### src/rtl/controlador_contexto_pkg.sv
// ---------------------------------------------------------------------------
// controlador_contexto_pkg
// Shared encodings for the context-switch controller: trap cause codes as
// seen by the control unit and the CPU top, plus the controller state codes.
// ---------------------------------------------------------------------------
package controlador_contexto_pkg;

  // Trap cause codes reported on trap_cause
  localparam logic [2:0] CAUSE_NONE    = 3'd0;
  localparam logic [2:0] CAUSE_QUANTUM = 3'd1;
  localparam logic [2:0] CAUSE_IO      = 3'd2;
  localparam logic [2:0] CAUSE_OUT     = 3'd3;
  localparam logic [2:0] CAUSE_END     = 3'd4;
  localparam logic [2:0] CAUSE_FAULT   = 3'd5;

  // Controller states
  localparam logic [1:0] ST_OS   = 2'd0;
  localparam logic [1:0] ST_RUN  = 2'd1;
  localparam logic [1:0] ST_TRAP = 2'd2;

endpackage

### src/rtl/controlador_contexto_decodificador_regiao.sv
// ---------------------------------------------------------------------------
// controlador_contexto_decodificador_regiao
// Maps a PC onto the owning process id using a chain of constant compares
// against the region boundaries, so no divider is needed.
//   i_pc      PC to classify
//   o_procId  0 for the OS region, 1..NUM_PROC for user regions
//   o_isUser  PC is at or above the first user region
//   o_fault   PC is past the last user region
// ---------------------------------------------------------------------------
module controlador_contexto_decodificador_regiao
  import controlador_contexto_pkg::*;
#(
  parameter int PC_W        = 32,
  parameter int NUM_PROC    = 10,
  parameter int OS_LIMIT    = 300,
  parameter int REGION_SIZE = 300
) (
  input  logic [PC_W-1:0] i_pc,
  output logic [7:0]      o_procId,
  output logic            o_isUser,
  output logic            o_fault
);

  localparam logic [PC_W-1:0] USER_END = PC_W'(OS_LIMIT + NUM_PROC * REGION_SIZE);

  // w_geBound is a thermometer code: bit k set when pc has reached region k
  logic [NUM_PROC-1:0] w_geBound;

  for (genvar k = 0; k < NUM_PROC; k++) begin : g_bound
    localparam logic [PC_W-1:0] BOUND = PC_W'(OS_LIMIT + k * REGION_SIZE);
    assign w_geBound[k] = (i_pc >= BOUND);
  end

  // Counting the thermometer bits gives the 1-based region number directly
  always_comb begin
    o_procId = 8'd0;
    for (int k = 0; k < NUM_PROC; k++) begin
      if (w_geBound[k]) o_procId = o_procId + 8'd1;
    end
  end

  assign o_isUser = w_geBound[0];
  assign o_fault  = (i_pc >= USER_END);

endmodule

### src/rtl/controlador_contexto.sv
// ---------------------------------------------------------------------------
// controlador_contexto
// Context-switch controller: tracks the running process from the PC region,
// counts its quantum and raises one trap request at a time, holding vector,
// cause and resume PC stable until the CPU acknowledges.
//   clock, reset   system clock, asynchronous active-high reset
//   enable         CPU advanced this cycle
//   pc             current PC
//   io_req/out_req/end_req  instruction events decoded this cycle
//   quantum_cfg    runtime quantum (0 selects QUANTUM)
//   trap_ack       CPU has taken the trap
//   trap_valid/trap_vector/trap_cause/saved_pc  pending trap request
//   proc_id        running process id (0 = OS), one cycle behind pc
//   quantum_left   remaining quantum
//   in_user        controller is in the RUN state
// ---------------------------------------------------------------------------
module controlador_contexto
  import controlador_contexto_pkg::*;
#(
  parameter int PC_W        = 32,
  parameter int NUM_PROC    = 10,
  parameter int OS_LIMIT    = 300,
  parameter int REGION_SIZE = 300,
  parameter int QUANTUM     = 16,
  parameter int QW          = 8,
  parameter int VEC_SAVE    = 180,
  parameter int VEC_IO      = 92,
  parameter int VEC_OUT     = 160,
  parameter int VEC_END     = 233
) (
  input  logic            clock,
  input  logic            reset,
  input  logic            enable,
  input  logic [PC_W-1:0] pc,
  input  logic            io_req,
  input  logic            out_req,
  input  logic            end_req,
  input  logic [QW-1:0]   quantum_cfg,
  input  logic            trap_ack,
  output logic            trap_valid,
  output logic [PC_W-1:0] trap_vector,
  output logic [2:0]      trap_cause,
  output logic [PC_W-1:0] saved_pc,
  output logic [7:0]      proc_id,
  output logic [QW-1:0]   quantum_left,
  output logic            in_user
);

  logic [1:0]      r_state;
  logic [PC_W-1:0] r_trapVector;
  logic [2:0]      r_trapCause;
  logic [PC_W-1:0] r_savedPc;
  logic [7:0]      r_procId;
  logic [QW-1:0]   r_quantum;

  logic [7:0]      w_procId;
  logic            w_isUser;
  logic            w_fault;
  logic            w_trapReq;
  logic [2:0]      w_cause;
  logic [PC_W-1:0] w_vector;
  logic [PC_W-1:0] w_savedPc;
  logic [PC_W-1:0] w_pcNext;
  logic [QW-1:0]   w_quantumInit;

  controlador_contexto_decodificador_regiao #(
    .PC_W        (PC_W),
    .NUM_PROC    (NUM_PROC),
    .OS_LIMIT    (OS_LIMIT),
    .REGION_SIZE (REGION_SIZE)
  ) u_decodificador (
    .i_pc     (pc),
    .o_procId (w_procId),
    .o_isUser (w_isUser),
    .o_fault  (w_fault)
  );

  assign w_pcNext      = pc + PC_W'(1);
  assign w_quantumInit = (quantum_cfg != '0) ? quantum_cfg : QW'(QUANTUM);

  // Trap arbitration: instruction events outrank quantum expiry, so an
  // expiry coinciding with an event is dropped rather than queued.
  always_comb begin
    w_trapReq = 1'b0;
    w_cause   = CAUSE_NONE;
    w_vector  = '0;
    w_savedPc = '0;
    if (r_state == ST_RUN && enable) begin
      if (w_fault) begin
        w_trapReq = 1'b1;
        w_cause   = CAUSE_FAULT;
        w_vector  = PC_W'(VEC_END);
        w_savedPc = pc;
      end else if (end_req) begin
        w_trapReq = 1'b1;
        w_cause   = CAUSE_END;
        w_vector  = PC_W'(VEC_END);
        w_savedPc = w_pcNext;
      end else if (out_req) begin
        w_trapReq = 1'b1;
        w_cause   = CAUSE_OUT;
        w_vector  = PC_W'(VEC_OUT);
        w_savedPc = w_pcNext;
      end else if (io_req) begin
        w_trapReq = 1'b1;
        w_cause   = CAUSE_IO;
        w_vector  = PC_W'(VEC_IO);
        w_savedPc = w_pcNext;
      end else if (r_quantum == QW'(1)) begin
        w_trapReq = 1'b1;
        w_cause   = CAUSE_QUANTUM;
        w_vector  = PC_W'(VEC_SAVE);
        w_savedPc = pc;
      end
    end
  end

  // FSM, quantum counter and trap registers. proc_id follows pc except while
  // a trap is pending (so the trapped process stays visible) or when pc is
  // outside every region (the last valid id is kept).
  always_ff @(posedge clock or posedge reset) begin
    if (reset) begin
      r_state      <= ST_OS;
      r_trapVector <= '0;
      r_trapCause  <= CAUSE_NONE;
      r_savedPc    <= '0;
      r_procId     <= '0;
      r_quantum    <= '0;
    end else begin
      if (r_state != ST_TRAP && !w_fault) r_procId <= w_procId;
      case (r_state)
        ST_OS: begin
          if (enable && w_isUser && !w_fault) begin
            r_state   <= ST_RUN;
            r_quantum <= w_quantumInit;
          end
        end
        ST_RUN: begin
          if (enable) begin
            r_quantum <= r_quantum - QW'(1);
            if (w_trapReq) begin
              r_state      <= ST_TRAP;
              r_trapCause  <= w_cause;
              r_trapVector <= w_vector;
              r_savedPc    <= w_savedPc;
            end else if (!w_isUser) begin
              r_state   <= ST_OS;
              r_quantum <= '0;
            end
          end
        end
        ST_TRAP: begin
          if (trap_ack) begin
            r_state     <= ST_OS;
            r_trapCause <= CAUSE_NONE;
            r_quantum   <= '0;
          end
        end
        default: r_state <= ST_OS;
      endcase
    end
  end

  assign trap_valid   = (r_state == ST_TRAP);
  assign trap_vector  = r_trapVector;
  assign trap_cause   = r_trapCause;
  assign saved_pc     = r_savedPc;
  assign proc_id      = r_procId;
  assign quantum_left = r_quantum;
  assign in_user      = (r_state == ST_RUN);

endmodule
### config.mk
export PLATFORM = asap7
export DESIGN_NAME = controlador_contexto
export DESIGN_NICKNAME = d
export VERILOG_FILES = /design/src/rtl/controlador_contexto_pkg.sv /design/src/rtl/controlador_contexto_decodificador_regiao.sv /design/src/rtl/controlador_contexto.sv
export SDC_FILE = /design/constraint.sdc
export NUM_CORES = 1
export LEC_CHECK = 0
export BUFFER_PORTS_ARGS = -buffer_cell BUFx2_ASAP7_75t_R
export CAP_MARGIN = 10
export CORE_UTILIZATION = 25
export CORNER = BC
export DETAILED_ROUTE_END_ITERATION = 10
export HOLD_SLACK_MARGIN = 12.0
export SYNTH_ARGS = -nofsm -noshare
export SYNTH_HDL_FRONTEND = slang
export SYNTH_SLANG_ARGS = --single-unit
### constraint.sdc
# times in ps, capacitances in fF
create_clock -name clock -period 250 [get_ports clock]
set_input_delay 12.5 -clock clock [delete_from_list [all_inputs] [get_ports clock]]
set_output_delay 12.5 -clock clock [all_outputs]
set_load 2 [all_outputs]
# --- Word-level counts from Yosys, hierarchy flattened ---
# Index checks and enable logic that the tools add are counted.
op_classes:
  addsub: 11
  eq_ne: 9
  reduce_logical: 13
  n_lt_le_gt_ge: 11
  mux: 51
ops:
  columns: ["operator", "count"]
  rows:
  - ["32-bit 2-to-1 mux", 6]
  - ["8-bit 2-to-1 mux", 21]
  - ["32-bit by 12-bit greater-or-equal comparator with 1-bit output, second input constant", 5]
  - ["32-bit by 11-bit greater-or-equal comparator with 1-bit output, second input constant", 3]
  - ["8-bit by 1-bit adder with 8-bit output, second input constant", 8]
  - ["32-bit by 10-bit greater-or-equal comparator with 1-bit output, second input constant", 2]
  - ["32-bit by 1-bit adder with 32-bit output, second input constant", 1]
  - ["32-bit by 9-bit greater-or-equal comparator with 1-bit output, second input constant", 1]
  - ["8-bit one-hot mux with 3 select lines", 1]
  - ["3-bit 2-to-1 mux", 6]
  - ["2-bit 2-to-1 mux", 7]
  - ["4-bit AND reduction", 3]
  - ["8-bit by 1-bit == test with 1-bit output, second input constant", 1]
  - ["1-bit 2-to-1 mux", 8]
  - ["2-bit != test, second input constant", 4]
  - ["8-bit nonzero test", 1]
  - ["8-bit by 1-bit subtractor with 8-bit output, second input constant", 1]
  - ["2-bit one-hot mux with 3 select lines", 1]
  - ["3-bit one-hot mux with 2 select lines", 1]
  - ["1-bit logical AND", 4]
  - ["3-bit by 2-bit != test with 1-bit output, second input constant", 1]
  - ["3-bit AND reduction", 1]
  - ["3-bit nonzero test", 1]
  - ["1-bit by 1-bit adder with 2-bit output, second input constant", 1]
  - ["other kinds (6)", 6]
word_totals:
  wordCells: 101
  reg_bits: 85
  out_inout_bits: 85

# --- Logic depth before layout (Yosys ltp) ---
# Gate-level depths: netlist (run 1).
logic_depth:
  depth_word: 20
  depth_mapped: 10
  ltp_nobuf: 7

# --- Hierarchy ---
# Synthesis (run 1) repeated with hierarchy kept, for this count alone.
hier_totals:
  hier_cells: 540
  hier_area_um2: 65.829
by_module_without_submodules:
  columns: ["module", "cells_each", "n_inst", "area_per_inst_um2"]
  rows:
  - ["controlador_contexto", 461, 1, 57.649]
  - ["controlador_contexto_decodificador_regiao", 79, 1, 8.179]

# --- Worst setup path before layout (run 1) ---
# OpenSTA, ideal clock, no wires.
synth_path:
  path_type: "reg-to-reg"
  from: "reg r_quantum[6] (netlist: quantum_left[6])"
  to: "reg r_savedPc[18] (netlist: saved_pc[18])"
  setup_time_ps: 14.8
  synth_period_minus_slack_ps: 241.8
  path_stages_with_launch: 9
  setup_slack_ps: 8.2
  arrival_time_ps: 227.1
  n_path_buf: 2
  cell_sequence: "DFFASRHQNx1 AND4x1 AND5x1 OR5x1 OA21x2 BUFx2 BUFx2 AND2x2 AO21x1"
synth_between:
  elab_chain_len: 8
  elab_cells_between_ends: 14
  classes_between: "eq/ne (1); mux (12); reduce/logical (1)"
synth_rtl:
  columns: ["element", "line", "text"]
  rows:
  - ["from (decl)", "controlador_contexto.sv:54", "logic [QW-1:0] r_quantum;"]
  - ["from (signal assigned)", "controlador_contexto.sv:135", "r_quantum <= w_quantumInit;"]
  - ["from (signal assigned)", "controlador_contexto.sv:140", "r_quantum <= r_quantum - QW'(1);"]
  - ["8-bit by 1-bit == test with 1-bit output *", "controlador_contexto.sv:109", "end else if (r_quantum == QW'(1)) begin"]
  - ["1-bit 2-to-1 mux", "controlador_contexto.sv:109", null]
  - ["1-bit 2-to-1 mux", "controlador_contexto.sv:104", "end else if (io_req) begin"]
  - ["1-bit 2-to-1 mux", "controlador_contexto.sv:99", "end else if (out_req) begin"]
  - ["1-bit 2-to-1 mux", "controlador_contexto.sv:94", "end else if (end_req) begin"]
  - ["1-bit 2-to-1 mux", "controlador_contexto.sv:89", "if (w_fault) begin"]
  - ["1-bit 2-to-1 mux", "controlador_contexto.sv:88", "if (r_state == ST_RUN && enable) begin"]
  - ["3-bit AND reduction (no source line)", null, null]
  - ["to (signal assigned)", "controlador_contexto.sv:145", "r_savedPc <= w_savedPc;"]
  - ["to (decl)", "controlador_contexto.sv:52", "logic [PC_W-1:0] r_savedPc;"]
# Every way passes the cells marked *; elsewhere a longest branch is shown, timed or not.
# A chain may end at the register's enable or synchronous reset.

# --- Worst setup path in the final report (run 1) ---
layout_path:
  from: "reg r_quantum[7] (netlist: quantum_left[7])"
  to: "reg r_quantum[5] (netlist: quantum_left[5])"
layout_between:
  elab_chain_len: 10
layout_rtl:
  columns: ["element", "line", "text"]
  rows:
  - ["8-bit by 1-bit == test with 1-bit output", "controlador_contexto.sv:109", null]
  - ["1-bit 2-to-1 mux", "controlador_contexto.sv:109", null]
  - ["1-bit 2-to-1 mux", "controlador_contexto.sv:104", null]
  - ["1-bit 2-to-1 mux", "controlador_contexto.sv:99", null]
  - ["1-bit 2-to-1 mux", "controlador_contexto.sv:94", null]
  - ["1-bit 2-to-1 mux", "controlador_contexto.sv:89", null]
  - ["1-bit 2-to-1 mux", "controlador_contexto.sv:88", null]
  - ["8-bit 2-to-1 mux", "controlador_contexto.sv:141", "if (w_trapReq) begin"]
  - ["8-bit 2-to-1 mux", "controlador_contexto.sv:139", "if (enable) begin"]
  - ["8-bit one-hot mux with 3 select lines", "controlador_contexto.sv:131", "case (r_state)"]
# No other way between the ends. The select of a mux whose other input is x is not followed.

==> summary.txt, run 1 <==
Pwr
  – Pwr dens: 7690 mW/mm²
  – Peak supply drop: 2.03 mV
  – Leak Pwr: 40.6 nW
  – Final Power: 0.552 mW

Setup path
  – Worst stage delay on the critical path: 50 ps
  – R2R setup slack: 10 ps
  – CP Data Required Time: 283 ps
  – CP Max Fanout: 13
  – Critical path class: reg2reg
  – WP data arrival: 273 ps
  – Slowest cell on the critical path: DFFASRHQNx1
  – Worst-path cell chain: AND4x1 -> AND5x1 -> OR5x1 -> OA21x2 -> AO21x2 -> AO32x1 -> AO22x1
  – CP Capture Type: flip-flop
  – CP startpoint kind: flip-flop

Clock tree
  – H-tree levels: 2
  – Clock-pin slew on the worst setup and hold paths: 24 ps
  – CTS Buffer Depth: 2
  – CTS Buf Count: 5
  – Root buf cell: BUFx4
  – Worst-skew pair later-pin latency: 46 ps
  – CTS Sinks: 53
  – CTS tree: done

Global routing
  – Vias in the first global route: 4,466
  – First-pass GRT wire length: 2190 µm
  – Largest net degree at the start of global routing: 37
  – Grt ovf: 0
  – All-layer global routing usage: 6.33%

Floorplan
  – Row count: 53
  – Die Wd: 16.4 µm
  – Area of the die: 270 µm²
  – Core Footprint: 206 µm²
  – Ports: 132
  – Die height: 16.4 µm
  – Initial Util: 25.4%

Detailed routing
  – Via count: 4,738
  – Vias per inst: 6.06
  – Max layer used: M5
  – Pre-Repair DR Iteration Count: 4
  – DRT iter0 DRCs: 93
  – M2 Wirelength: 512 µm
  – Total routed wirelength: 1410 µm
  – # DRC: 0
  – Post-route ant nets: 0
  – DR WL/cell: 1.81 µm
  – M4 WL post-DR: 168 µm
  – M3 WL: 673 µm

STA
  – Tightest Pin Transition: 119 ps
  – Unrepaired setup endpoints after global routing: false
  – Final setup TNS: 0 ps
  – Tcrit/Tclk final: 96.1%
  – Final Critical Period: 240 ps
  – Final hold violation count: 0
  – Clock Skew: 3.86 ps
  – Final Slew Violations: 0
  – Max Clk Rate: 4160 MHz
  – Setup violation total in the final timing report: 0
  – Max_slew headroom: 62.8%
  – PnR worst setup slack: 9.84 ps

Min path
  – HP Class: in2reg

Yosys
  – Count of different cell masters after synthesis: 36
  – Seq cells post-synth: 53
  – Sequential area share after synthesis: 38.5%
  – Syn_area_per_cell: 0.123 µm²
  – Yosys warning count: 1
  – Synth Instances: 425
  – Synthesized cell area: 52.1 µm²

Placement
  – Gpl congestion: 0.522
  – Place WS: 5.11 ps
  – Number of I/O port buffers: 102
  – Dpl hpwl: 1060 µm

Final layout
  – Area growth from synthesis to final layout: 37.8%
  – Post-layout util: 34.9%
  – # nets final: 722
  – Ant. Diodes: 0
  – Fraction of layout cells with a size suffix above 1: 45.3%

Run status
  – Status: finished, final reports clean

Run
  – Maxcap violations: 0
worst paths after layout:
path	depth (start not counted)	end	from
hold reg to reg	1	proc_id[2]$_DFFE_PP0P_	proc_id[2]$_DFFE_PP0P_
max in group asynchronous	5	saved_pc[16]$_DFFE_PP0P_	reset
setup reg to reg	7	quantum_left[5]$_DFFE_PP0P_	quantum_left[7]$_DFFE_PP0P_
min in group asynchronous	4	quantum_left[2]$_DFFE_PP0P_	reset
setup / recovery	7	quantum_left[5]$_DFFE_PP0P_	quantum_left[7]$_DFFE_PP0P_
hold / removal	5	saved_pc[12]$_DFFE_PP0P_	pc[12]
cell usage in the layout, fill, tap and decap left out, types with 14 or more instances in the layout:
master       synthesis  final
AND2x2              33     33
AND3x1              15     15
AO21x1              42     42
BUFx2               50    198
BUFx3                0     15
DFFASRHQNx1         53     53
INVx1               72     72
NAND2x1             14     14
OA21x2              27     27
OR3x1               15     15
TIEHIx1              1     53
TIELOx1              1     29
metal layers:
| layer | track usage [%] | vias to the layer above |
|---|---|---|
| M6 | 0 | 0 |
| M7 | 0 | - |
| M2 | 14.0 | 2526 |
| M4 | 2.50 | 67 |
| M5 | 2.12 | 0 |
| M1 | - | 1825 |
| M3 | 12.5 | 320 |
sequential cells by signal, summed over array words and instances (netlist names):
| register | count |
|---|---|
| r_state | 2 |
| trap_vector | 4 |
| proc_id | 4 |
| trap_cause | 3 |
| saved_pc | 32 |
| quantum_left | 8 |
worst max-delay path, delay by kind of cell (launching register included):
| kind | cells | cell delay (ps) |
|---|---|---|
| AO/OA/AOI/OAI | 4 | 90 |
| AND/OR/NAND/NOR | 3 | 82 |
| flip-flops | 1 | 50 |
stage by stage:
step	hold WS [ps]	instance area [µm²]	std cells
finish	14.3	71.8	782
global route	12.8	71.8	782
CTS	12.3	71.6	780
detailed placement	23.5	63.7	677
global placement	23.6	63.7	677
floorplan	7.80	55.6	505
timing repair:
item,4_1_cts,5_1_grt
resized for setup,0,1
endpoints found under the setup margin,0,1
endpoints found under the hold margin,66,1
hold buffers,95,1
setup buffers,0,1
cells in the mapped netlist:
cell          n  area [µm²]
AND2x2       33        2.89
AND2x6        1       0.175
AND3x1       15        1.31
AND4x1        8       0.816
AND5x1        1       0.117
AO21x1       42        3.67
AO21x2        1       0.102
AO221x1       6       0.875
AO221x2       1       0.160
AO22x1        3       0.394
AO22x2        3       0.437
AO32x1       11        1.28
AOI211x1      3       0.525
AOI21x1       9        1.05
BUFx2        50        3.65
BUFx4f        2       0.233
BUFx6f        1       0.146
DFFASRHQNx1  53        20.1
INVx1        72        3.15
NAND2x1      14        1.22
NOR2x1       11       0.962
NOR3x1        2       0.321
OA211x2       5       0.583
OA21x2       27        2.76
OA22x2        1       0.146
OAI21x1       6       0.700
OAI22x1       3       0.437
OR2x2         7       0.612
OR3x1        15        1.31
OR4x1        10        1.02
OR4x2         1       0.117
OR5x1         4       0.467
TIEHIx1       1      0.0437
TIELOx1       1      0.0437
XNOR2x2       1       0.160
XOR2x2        1       0.160
report_power, final:
part	total [mW]	internal [mW]	leakage (nW)	switching (mW)
combinational	0.155	0.0729	34.3	0.0822
clock	0.195	0.0876	0.766	0.107
sequential	0.202	0.197	5.55	0.00420
total	0.552	0.358	40.6	0.194
cells by family after synthesis:
logic type / count (synthesis) / share of synthesized area [%]
buffers and inverters: 125 / 13.8
and+or+nand+nor: 122 / 21.8
DFF: 53 / 38.5
xor gates and xnor gates: 2 / 0.615
AOI/OAI and AO/OA: 121 / 25.2
other: 2 / 0.168
area by class of cell:
cell class | count | area (µm²)
Multi-Input combinational cell | 245 | 24.8
Inverter | 72 | 3.15
Sequential cell | 53 | 20.1
Clock buffer | 7 | 0.860
Tap cell | 106 | 3.09
Tie cell | 82 | 3.59
Fill cell | 1077 | 134
Clock inverter | 1 | 0.102
Timing Repair Buffer | 216 | 16.2
Power figures use the tool's default switching activity.
==> run 2: changes to the inputs <==
--- a/config.mk
+++ b/config.mk
@@ -5,6 +5,7 @@
 export SDC_FILE = /design/constraint.sdc
 export NUM_CORES = 1
 export LEC_CHECK = 0
+export ABC_AREA = 1
 export BUFFER_PORTS_ARGS = -buffer_cell BUFx2_ASAP7_75t_R
 export CAP_MARGIN = 10
 export CORE_UTILIZATION = 25
==> run 2 against run 1 <==
Total power rose to 3.5 times the previous value. Largest cell class unchanged. Cell area increased by 9.6%. Largest power group is now combinational cells. Critical endpoint is now saved_pc[6]$_DFFE_PP0P_. Non-clock buffer count increased by 7. Critical path type unchanged.
==> summary.txt, run 2 <==
Run status
  – Status: finished, final reports clean

Setup path
  – Worst stage delay on the critical path: 52 ps (+2 ps)
  – CP startpoint kind: flip-flop
  – Slowest cell on the critical path: DFFASRHQNx1
  – Crit path from: quantum_left[4]$_DFFE_PP0P_
  – CP Capture Type: flip-flop
  – Critical path class: reg2reg
  – CP Data Required Time: 283 ps (about the same)
  – CP Max Fanout: 29 (+16)
  – Kind of cell adding the most delay to the critical path: simple AND/OR/NAND/NOR gates
  – FF-to-FF Start: quantum_left[4]$_DFFE_PP0P_
  – Worst-path cell chain: AND2x2 -> AND3x1 -> NAND3x1 -> AND4x2 -> NOR2x2 -> INVx4 -> NAND2x1 -> OAI21x1 -> BUFx2
  – Buffers & Inverters on Critical Path: 2 (+2)
  – WP data arrival: 269 ps (-4 ps)

Clock tree
  – H-tree levels: 2 (unchanged)
  – Clock-pin slew on the worst setup and hold paths: 22 ps (-2 ps)
  – CTS Buf Count: 5 (unchanged)
  – CTS Buffer Depth: 2 (unchanged)
  – Postcts setup bufs: 0 (unchanged)
  – CTS Sinks: 53 (unchanged)
  – Worst-skew pair later-pin latency: 45 ps (about the same)
  – CTS tree: done
  – Root buf cell: BUFx4

Yosys
  – Dominant cell type by area after synthesis: DFFASRHQNx1
  – Synth Instances: 499 (+17%)
  – Yosys warning count: 1 (unchanged)
  – Area contributors post-synth: DFFASRHQNx1 (34%), OAI21x1 (7.8%), AND3x1 (6.7%)
  – Post-synth ARST share: 100% (unchanged)
  – Seq cells post-synth: 53 (unchanged)
  – Main synth FF type: DFFASRHQNx1
  – Count of different cell masters after synthesis: 38 (+5.6%)
  – Synth top cells by count: INVx1 (77), DFFASRHQNx1 (53), AND3x1 (46), NOR2x1 (43), OAI21x1 (40)
  – Sequential area share after synthesis: 33.7% (-4.9 points)
  – Syn_area_per_cell: 0.120 µm² (-2.6%)
  – Share of the synthesized area in the top cell type: 33.7% (-4.9 points)
  – Most numerous cell in the Yosys netlist: INVx1
  – Synthesized cell area: 59.6 µm² (+14%)

STA
  – Unrepaired setup endpoints after global routing: false
  – Final Slew Violations: 0 (unchanged)
  – Final hold violation count: 0 (unchanged)
  – Max_slew headroom: 59.8% (-3.0 points)
  – Final setup TNS: 0 ps (unchanged)
  – Setup violation total in the final timing report: 0 (unchanged)
  – PnR worst setup slack: 13.3 ps (+3.49 ps)
  – Tcrit/Tclk final: 94.7% (-1.4 points)
  – Clock Skew: 3.51 ps (-0.349 ps)
  – Hold_ws: 13.6 ps (-0.782 ps)
  – Tightest Pin Transition: 129 ps (+9.51 ps)
  – Final Critical Period: 237 ps (-3.49 ps)
  – Max Clk Rate: 4230 MHz (+1.5%)

Final layout
  – Commonest non-fill, non-tap cell in the layout: BUFx2
  – Max reg flops: 32 (unchanged)
  – Most frequent cells in the layout: BUFx2 (217), INVx1 (77), DFFASRHQNx1 (53), TIEHIx1 (53), AND3x1 (46)
  – Ant. Diodes: 0 (unchanged)
  – Fraction of layout cells with a size suffix above 1: 40.2% (-5.1 points)
  – Area growth from synthesis to final layout: 32.0%
  – # nets final: 802 (+11%)
  – Post-Layout Inst Area: 78.7 µm² (+9.6%)

Detailed routing
  – M2 Wirelength: 620 µm (+21%)
  – DRT iter0 DRCs: 102 (+9.7%)
  – Total routed wirelength: 1520 µm (+7.5%)
  – Post-route ant nets: 0 (unchanged)
  – Pre-Repair DR Iteration Count: 2 (-2)
  – Via count: 5,036 (+6.3%)
  – M3 WL: 698 µm (+3.7%)
  – M4 WL post-DR: 141 µm (-16%)
  – DR WL/cell: 1.75 µm (-3.2%)
  – # DRC: 0 (unchanged)
  – Max layer used: M5
  – Vias per inst: 5.80 (-4.2%)

Placement
  – Dpl hpwl: 1130 µm (+6.7%)
  – Gpl congestion: 0.536 (+2.6%)
  – Place WS: 15.4 ps (+10.3 ps)
  – Area after DPL: 69.6 µm² (+9.2%)
  – Number of I/O port buffers: 102 (unchanged)

Pwr
  – Leak Pwr: 39.7 nW (-2.3%)
  – Final Power: 1.94 mW (+250%)
  – Peak supply drop: 5.40 mV (+170%)
  – Pwr dens: 24,600 mW/mm² (+220%)

Global routing
  – Largest net degree at the start of global routing: 54 (+46%)
  – Vias in the first global route: 4,814 (+7.8%)
  – First-pass GRT wire length: 2380 µm (+8.4%)
  – Grt ovf: 0 (unchanged)
  – All-layer global routing usage: 6.01% (-0.32 points)

Min path
  – HP Class: in2reg
  – Hold Path Origin: pc[10]

Floorplan
  – Row count: 56 (+5.7%)
  – Die height: 17.4 µm (+6.1%)
  – Area of the die: 304 µm² (+13%)
  – Core Footprint: 233 µm² (+13%)
  – Ports: 132 (unchanged)
  – Initial Util: 25.6% (+0.27 points)
  – Die Wd: 17.4 µm (+6.1%)

Run
  – Maxcap violations: 0 (unchanged)
-- run 2: report_power, final --
part           switching [mW]  internal, mW
sequential             0.0760         0.501
combinational           0.653         0.527
clock                   0.106        0.0737
-- run 2: final cells by class --
class	count	area, µm²
clock inverters	1	0.0729
repair buffers	223	16.4
well taps	112	3.27
inverters	85	3.88
tie cells	82	3.59
multi-input cells	305	30.7
fillers	1190	154
clock buffers	7	0.758
flip-flops and latches	53	20.1
-- run 2: cell families after synthesis --
logic type	after synthesis	synth area share (%)
and+or+nand+nor	177	27.8
AOI/OAI and AO/OA	121	21.8
DFF	53	33.7
other	2	0.147
xor gates and xnor gates	7	1.88
buffers and inverters	139	14.7
-- run 2: final timing paths --
path                                                  to  slack (ps)  cells after the start
max in group asynchronous        saved_pc[0]$_DFFE_PP0P_         194                      5
worst min register to register   saved_pc[5]$_DFFE_PP0P_          38                      1
worst max-delay path             saved_pc[6]$_DFFE_PP0P_          13                      9
worst min-delay path            saved_pc[10]$_DFFE_PP0P_          14                      4
worst max register to register   saved_pc[6]$_DFFE_PP0P_          13                      9
min in group asynchronous       saved_pc[16]$_DFFE_PP0P_          26                      5
-- run 2: worst min-delay path, cell delays in order --
cell    delay, ps
BUFx2          10
BUFx2          19
AO21x1         15
AO21x1         13
-- run 2: through the flow --
| stage | std cells | util [%] |
|---|---|---|
| 2_1_floorplan | 579 | - |
| 3_3_place_gp | 746 | 29.9 |
| 3_5_place_dp | 746 | 29.9 |
| 4_1_cts | 864 | 33.7 |
| 5_1_grt | 868 | 33.8 |
| 6_report | 868 | 33.8 |
-- run 2: repair_timing --
item	in CTS	in global routing
gates resized for setup	0	0
hold endpoints to repair	100	4
endpoints found under the setup margin	0	0
hold buffers	110	4
-- run 2: layer usage --
| metal | track usage [%] | vias up |
|---|---|---|
| M1 | - | 1982 |
| M2 | 14.1 | 2716 |
| M3 | 11.6 | 269 |
| M4 | 2.15 | 69 |
| M5 | 1.52 | 0 |
| M6 | 0 | 0 |
| M7 | 0 | - |
==> run 3: changes to the inputs <==
--- a/config.mk
+++ b/config.mk
@@ -8,10 +8,14 @@
 export ABC_AREA = 1
 export BUFFER_PORTS_ARGS = -buffer_cell BUFx2_ASAP7_75t_R
 export CAP_MARGIN = 10
+export CORE_MARGIN = 1
 export CORE_UTILIZATION = 25
 export CORNER = BC
 export DETAILED_ROUTE_END_ITERATION = 10
 export HOLD_SLACK_MARGIN = 12.0
+export PLACE_DENSITY = 0.45
 export SYNTH_ARGS = -nofsm -noshare
 export SYNTH_HDL_FRONTEND = slang
+export SYNTH_HIERARCHICAL = 1
+export SYNTH_MINIMUM_KEEP_SIZE = 0
 export SYNTH_SLANG_ARGS = --single-unit
==> run 3 against run 2 <==
Cell area rose by 31%. Wire length grew 43%. Flip-flop and latch count increased by 4. Core utilization fell by 0.46 points. Clock power grew 80%. Sequential share of layout area shrank 4.6 points. Largest power group unchanged. Highest routed layer unchanged.
==> summary.txt, run 3 <==
Run status
  – Status: finished, final reports clean

Final layout
  – Filler instances: 1,688 (+42%)
  – Area growth from synthesis to final layout: 32.4%
  – Ant. Diodes: 0 (unchanged)
  – Post-Layout Inst Area: 103 µm² (+31%)
  – Fraction of layout cells with a size suffix above 1: 36.9% (-3.4 points)
  – Most frequent cells in the layout: BUFx2 (196), NAND2x1 (122), INVx1 (114)
  – Max reg flops: 32 (unchanged)
  – Commonest non-fill, non-tap cell in the layout: BUFx2
  – # nets final: 1,046 (+30%)
  – Post-layout util: 33.4% (-0.46 points)
  – Final non-filler cell total: 1,134 (+31%)

Setup path
  – Buffers & Inverters on Critical Path: 7 (+5)
  – FF-to-FF Start: r_state[1]$_DFFE_PP0P_
  – Slowest cell on the critical path: BUFx3
  – WP data arrival: 269 ps (about the same)
  – CP Data Required Time: 285 ps (+2 ps)
  – R2R depth: 10 (+1)
  – Critical path class: in2reg
  – CP Max Fanout: 16 (-45%)
  – CP startpoint kind: input port
  – Worst-path cell chain: BUFx2 -> BUFx2 -> NOR2x1 -> NAND2x1 -> NOR2x1 -> NAND2x2 -> NOR2x1 -> INVx2 -> AO21x1 -> BUFx3 -> NOR2x1 -> AO21x1 -> OA21x2 -> NAND2x1 -> BUFx6f -> AOI21x1 -> BUFx2 -> AOI21x1 -> BUFx2
  – Critical R2R Capture: quantum_left[3]$_DFFE_PP0P_
  – R2R setup slack: 20 ps (+7 ps)
  – Worst stage delay on the critical path: 21 ps (-31 ps)
  – Kind of cell adding the most delay to the critical path: buffers and inverters
  – CP Capture Type: flip-flop

Global routing
  – First-pass GRT wire length: 3370 µm (+42%)
  – Largest net degree at the start of global routing: 30 (-44%)
  – Vias in the first global route: 6,476 (+35%)
  – Grt ovf: 0 (unchanged)
  – All-layer global routing usage: 7.00% (+0.99 points)

Clock tree
  – CTS Buffer Depth: 2 (unchanged)
  – CTS tree: done
  – Clock-pin slew on the worst setup and hold paths: 16 ps (-5 ps)
  – Root buf cell: BUFx4
  – CTS Buf Count: 9 (+4)
  – Post-CTS sizing: 0 (unchanged)
  – H-tree levels: 3 (+1)
  – CTS Sinks: 57 (+7.5%)
  – Worst-skew pair later-pin latency: 48 ps (+3 ps)

Detailed routing
  – Pre-Repair DR Iteration Count: 2 (unchanged)
  – Post-route ant nets: 0 (unchanged)
  – Total routed wirelength: 2180 µm (+43%)
  – Vias per inst: 5.86 (+0.97%)
  – DRT iter0 DRCs: 53 (-48%)
  – # DRC: 0 (unchanged)
  – DR WL/cell: 1.92 µm (+9.8%)
  – Via count: 6,643 (+32%)

Min path
  – Hold Path Cell Cnt: 6 (+2)
  – HP Class: in2reg
  – Hold Path Origin: quantum_cfg[0]
  – Hold Crit Endpoint: quantum_left[0]$_DFFE_PP0P_

Yosys
  – Syn_area_per_cell: 0.111 µm² (-7.4%)
  – Area contributors post-synth: DFFASRHQNx1 (28%), NAND2x1 (14%), NOR2x1 (8.9%)
  – Count of different cell masters after synthesis: 32 (-16%)
  – Most numerous cell in the Yosys netlist: NAND2x1
  – Seq cells post-synth: 57 (+7.5%)
  – Sequential area share after synthesis: 27.7% (-5.9 points)
  – Synth top cells by count: NAND2x1 (122), INVx1 (115), NOR2x1 (79), DFFASRHQNx1 (57), AOI21x1 (55)
  – Share of the synthesized area in the top cell type: 27.7% (-5.9 points)
  – Dominant cell type by area after synthesis: DFFASRHQNx1
  – Synth Instances: 704 (+41%)
  – Synthesized cell area: 77.9 µm² (+31%)
  – Yosys warning count: 33 (+32)
  – Main synth FF type: DFFASRHQNx1
  – Post-synth ARST share: 100% (unchanged)

STA
  – Final Critical Period: 234 ps (-2.67 ps)
  – Tcrit/Tclk final: 93.6% (-1.1 points)
  – Unrepaired setup endpoints after global routing: false
  – Final Slew Violations: 0 (unchanged)
  – Final hold violation count: 0 (unchanged)
  – Clock Skew: 3.56 ps (+0.0486 ps)
  – Max Clk Rate: 4270 MHz (+1.1%)
  – Max_slew headroom: 77.0% (+17 points)
  – Tightest Pin Transition: 73.6 ps (-54.9 ps)
  – Setup violation total in the final timing report: 0 (unchanged)

Floorplan
  – Die Wd: 19.7 µm (+13%)
  – Row count: 65 (+16%)
  – Area of the die: 386 µm² (+27%)
  – Core Footprint: 309 µm² (+33%)
  – Ports: 132 (unchanged)
  – Initial Util: 25.2% (-0.42 points)
  – Die height: 19.7 µm (+13%)

Pwr
  – Peak supply drop: 4.13 mV (-23%)
  – Final Power: 2.15 mW (+11%)
  – Pwr dens: 20,900 mW/mm² (-15%)
  – Leak Pwr: 57.5 nW (+45%)

Placement
  – Area after DPL: 94.6 µm² (+36%)
  – Dpl hpwl: 1770 µm (+57%)
  – Gpl congestion: 0.557 (+4.0%)
  – Number of I/O port buffers: 106 (+3.9%)
  – Placed cell count: 1,028 (+38%)

Run
  – Maxcap violations: 0 (unchanged)
## run 3: cell families after synthesis
| group | Yosys count | synth area share (%) |
|---|---|---|
| flip-flops | 57 | 27.7 |
| buffers and inverters | 175 | 12.0 |
| AND/OR/NAND/NOR | 287 | 34.0 |
| other | 3 | 0.168 |
| AO/OA/AOI/OAI | 179 | 25.4 |
| XOR/XNOR | 3 | 0.618 |
## run 3: how the worst max path moves through the flow
stage / slack (ps) / endpoint / cells past startpoint / startpoint
finish: 16 / quantum_left[2]$_DFFE_PP0P_ / 19 / pc[23]
CTS: 20 / quantum_left[3]$_DFFE_PP0P_ / 10 / r_state[1]$_DFFE_PP0P_
global route: 8 / quantum_left[3]$_DFFE_PP0P_ / 19 / pc[29]
floorplan: 2 / saved_pc[24]$_DFFE_PP0P_ / 16 / pc[18]
detailed placement: -0.6 / quantum_left[5]$_DFFE_PP0P_ / 16 / pc[16]
global placement: 2 / quantum_left[5]$_DFFE_PP0P_ / 16 / pc[19]
## run 3: worst reg2reg max path, delay by kind of cell, from the launching register on
kind / cells / stage delay [ps]
compound gates: 4 / 70
buf+inv: 3 / 53
flops: 1 / 48
simple gates: 3 / 57
## run 3: routing by layer
layer / routed length (µm) / share of wire (%) / global-route usage (%)
M7: 0 / 0 / 0
M6: 0 / 0 / 0
M5: 82 / 3.8 / 2.27
M4: 136 / 6.2 / 1.74
M3: 970 / 44 / 12.9
M2: 992 / 45 / 17.3
## run 3: cell type report
| type | count | area, µm² | share of cell area, % |
|---|---|---|---|
| multi-input cells | 469 | 46.8 | 45.4 |
| flip-flops and latches | 57 | 21.6 | 21.0 |
| repair buffers | 253 | 19.7 | 19.1 |
| inverters | 123 | 5.53 | 5.36 |
| well taps | 130 | 3.79 | 3.68 |
| tie cells | 86 | 3.76 | 3.65 |
| clock buffers | 13 | 1.74 | 1.68 |
| clock inverters | 3 | 0.233 | 0.226 |
## run 3: repair_timing
item,in CTS,in global routing
hold buffers,90,0
setup buffers,0,0
endpoints found under the hold margin,83,0
## run 3: power by group
part	switching, mW	internal, mW
registers	0.0987	0.528
clock network	0.143	0.181
logic	0.656	0.544
## run 3: per-stage QoR
| stage | hold WS [ps] | setup slack (ps) | setup TNS, ps |
|---|---|---|---|
| 6_report | 14.7 | 16.0 | 0 |
| 5_1_grt | 12.2 | 8.26 | 0 |
| 4_1_cts | 12.1 | 20.1 | 0 |
| 3_5_place_dp | 22.8 | -0.563 | -0.881 |
| 3_3_place_gp | 22.1 | 2.16 | 0 |
| 2_1_floorplan | 12.0 | 1.50 | 0 |
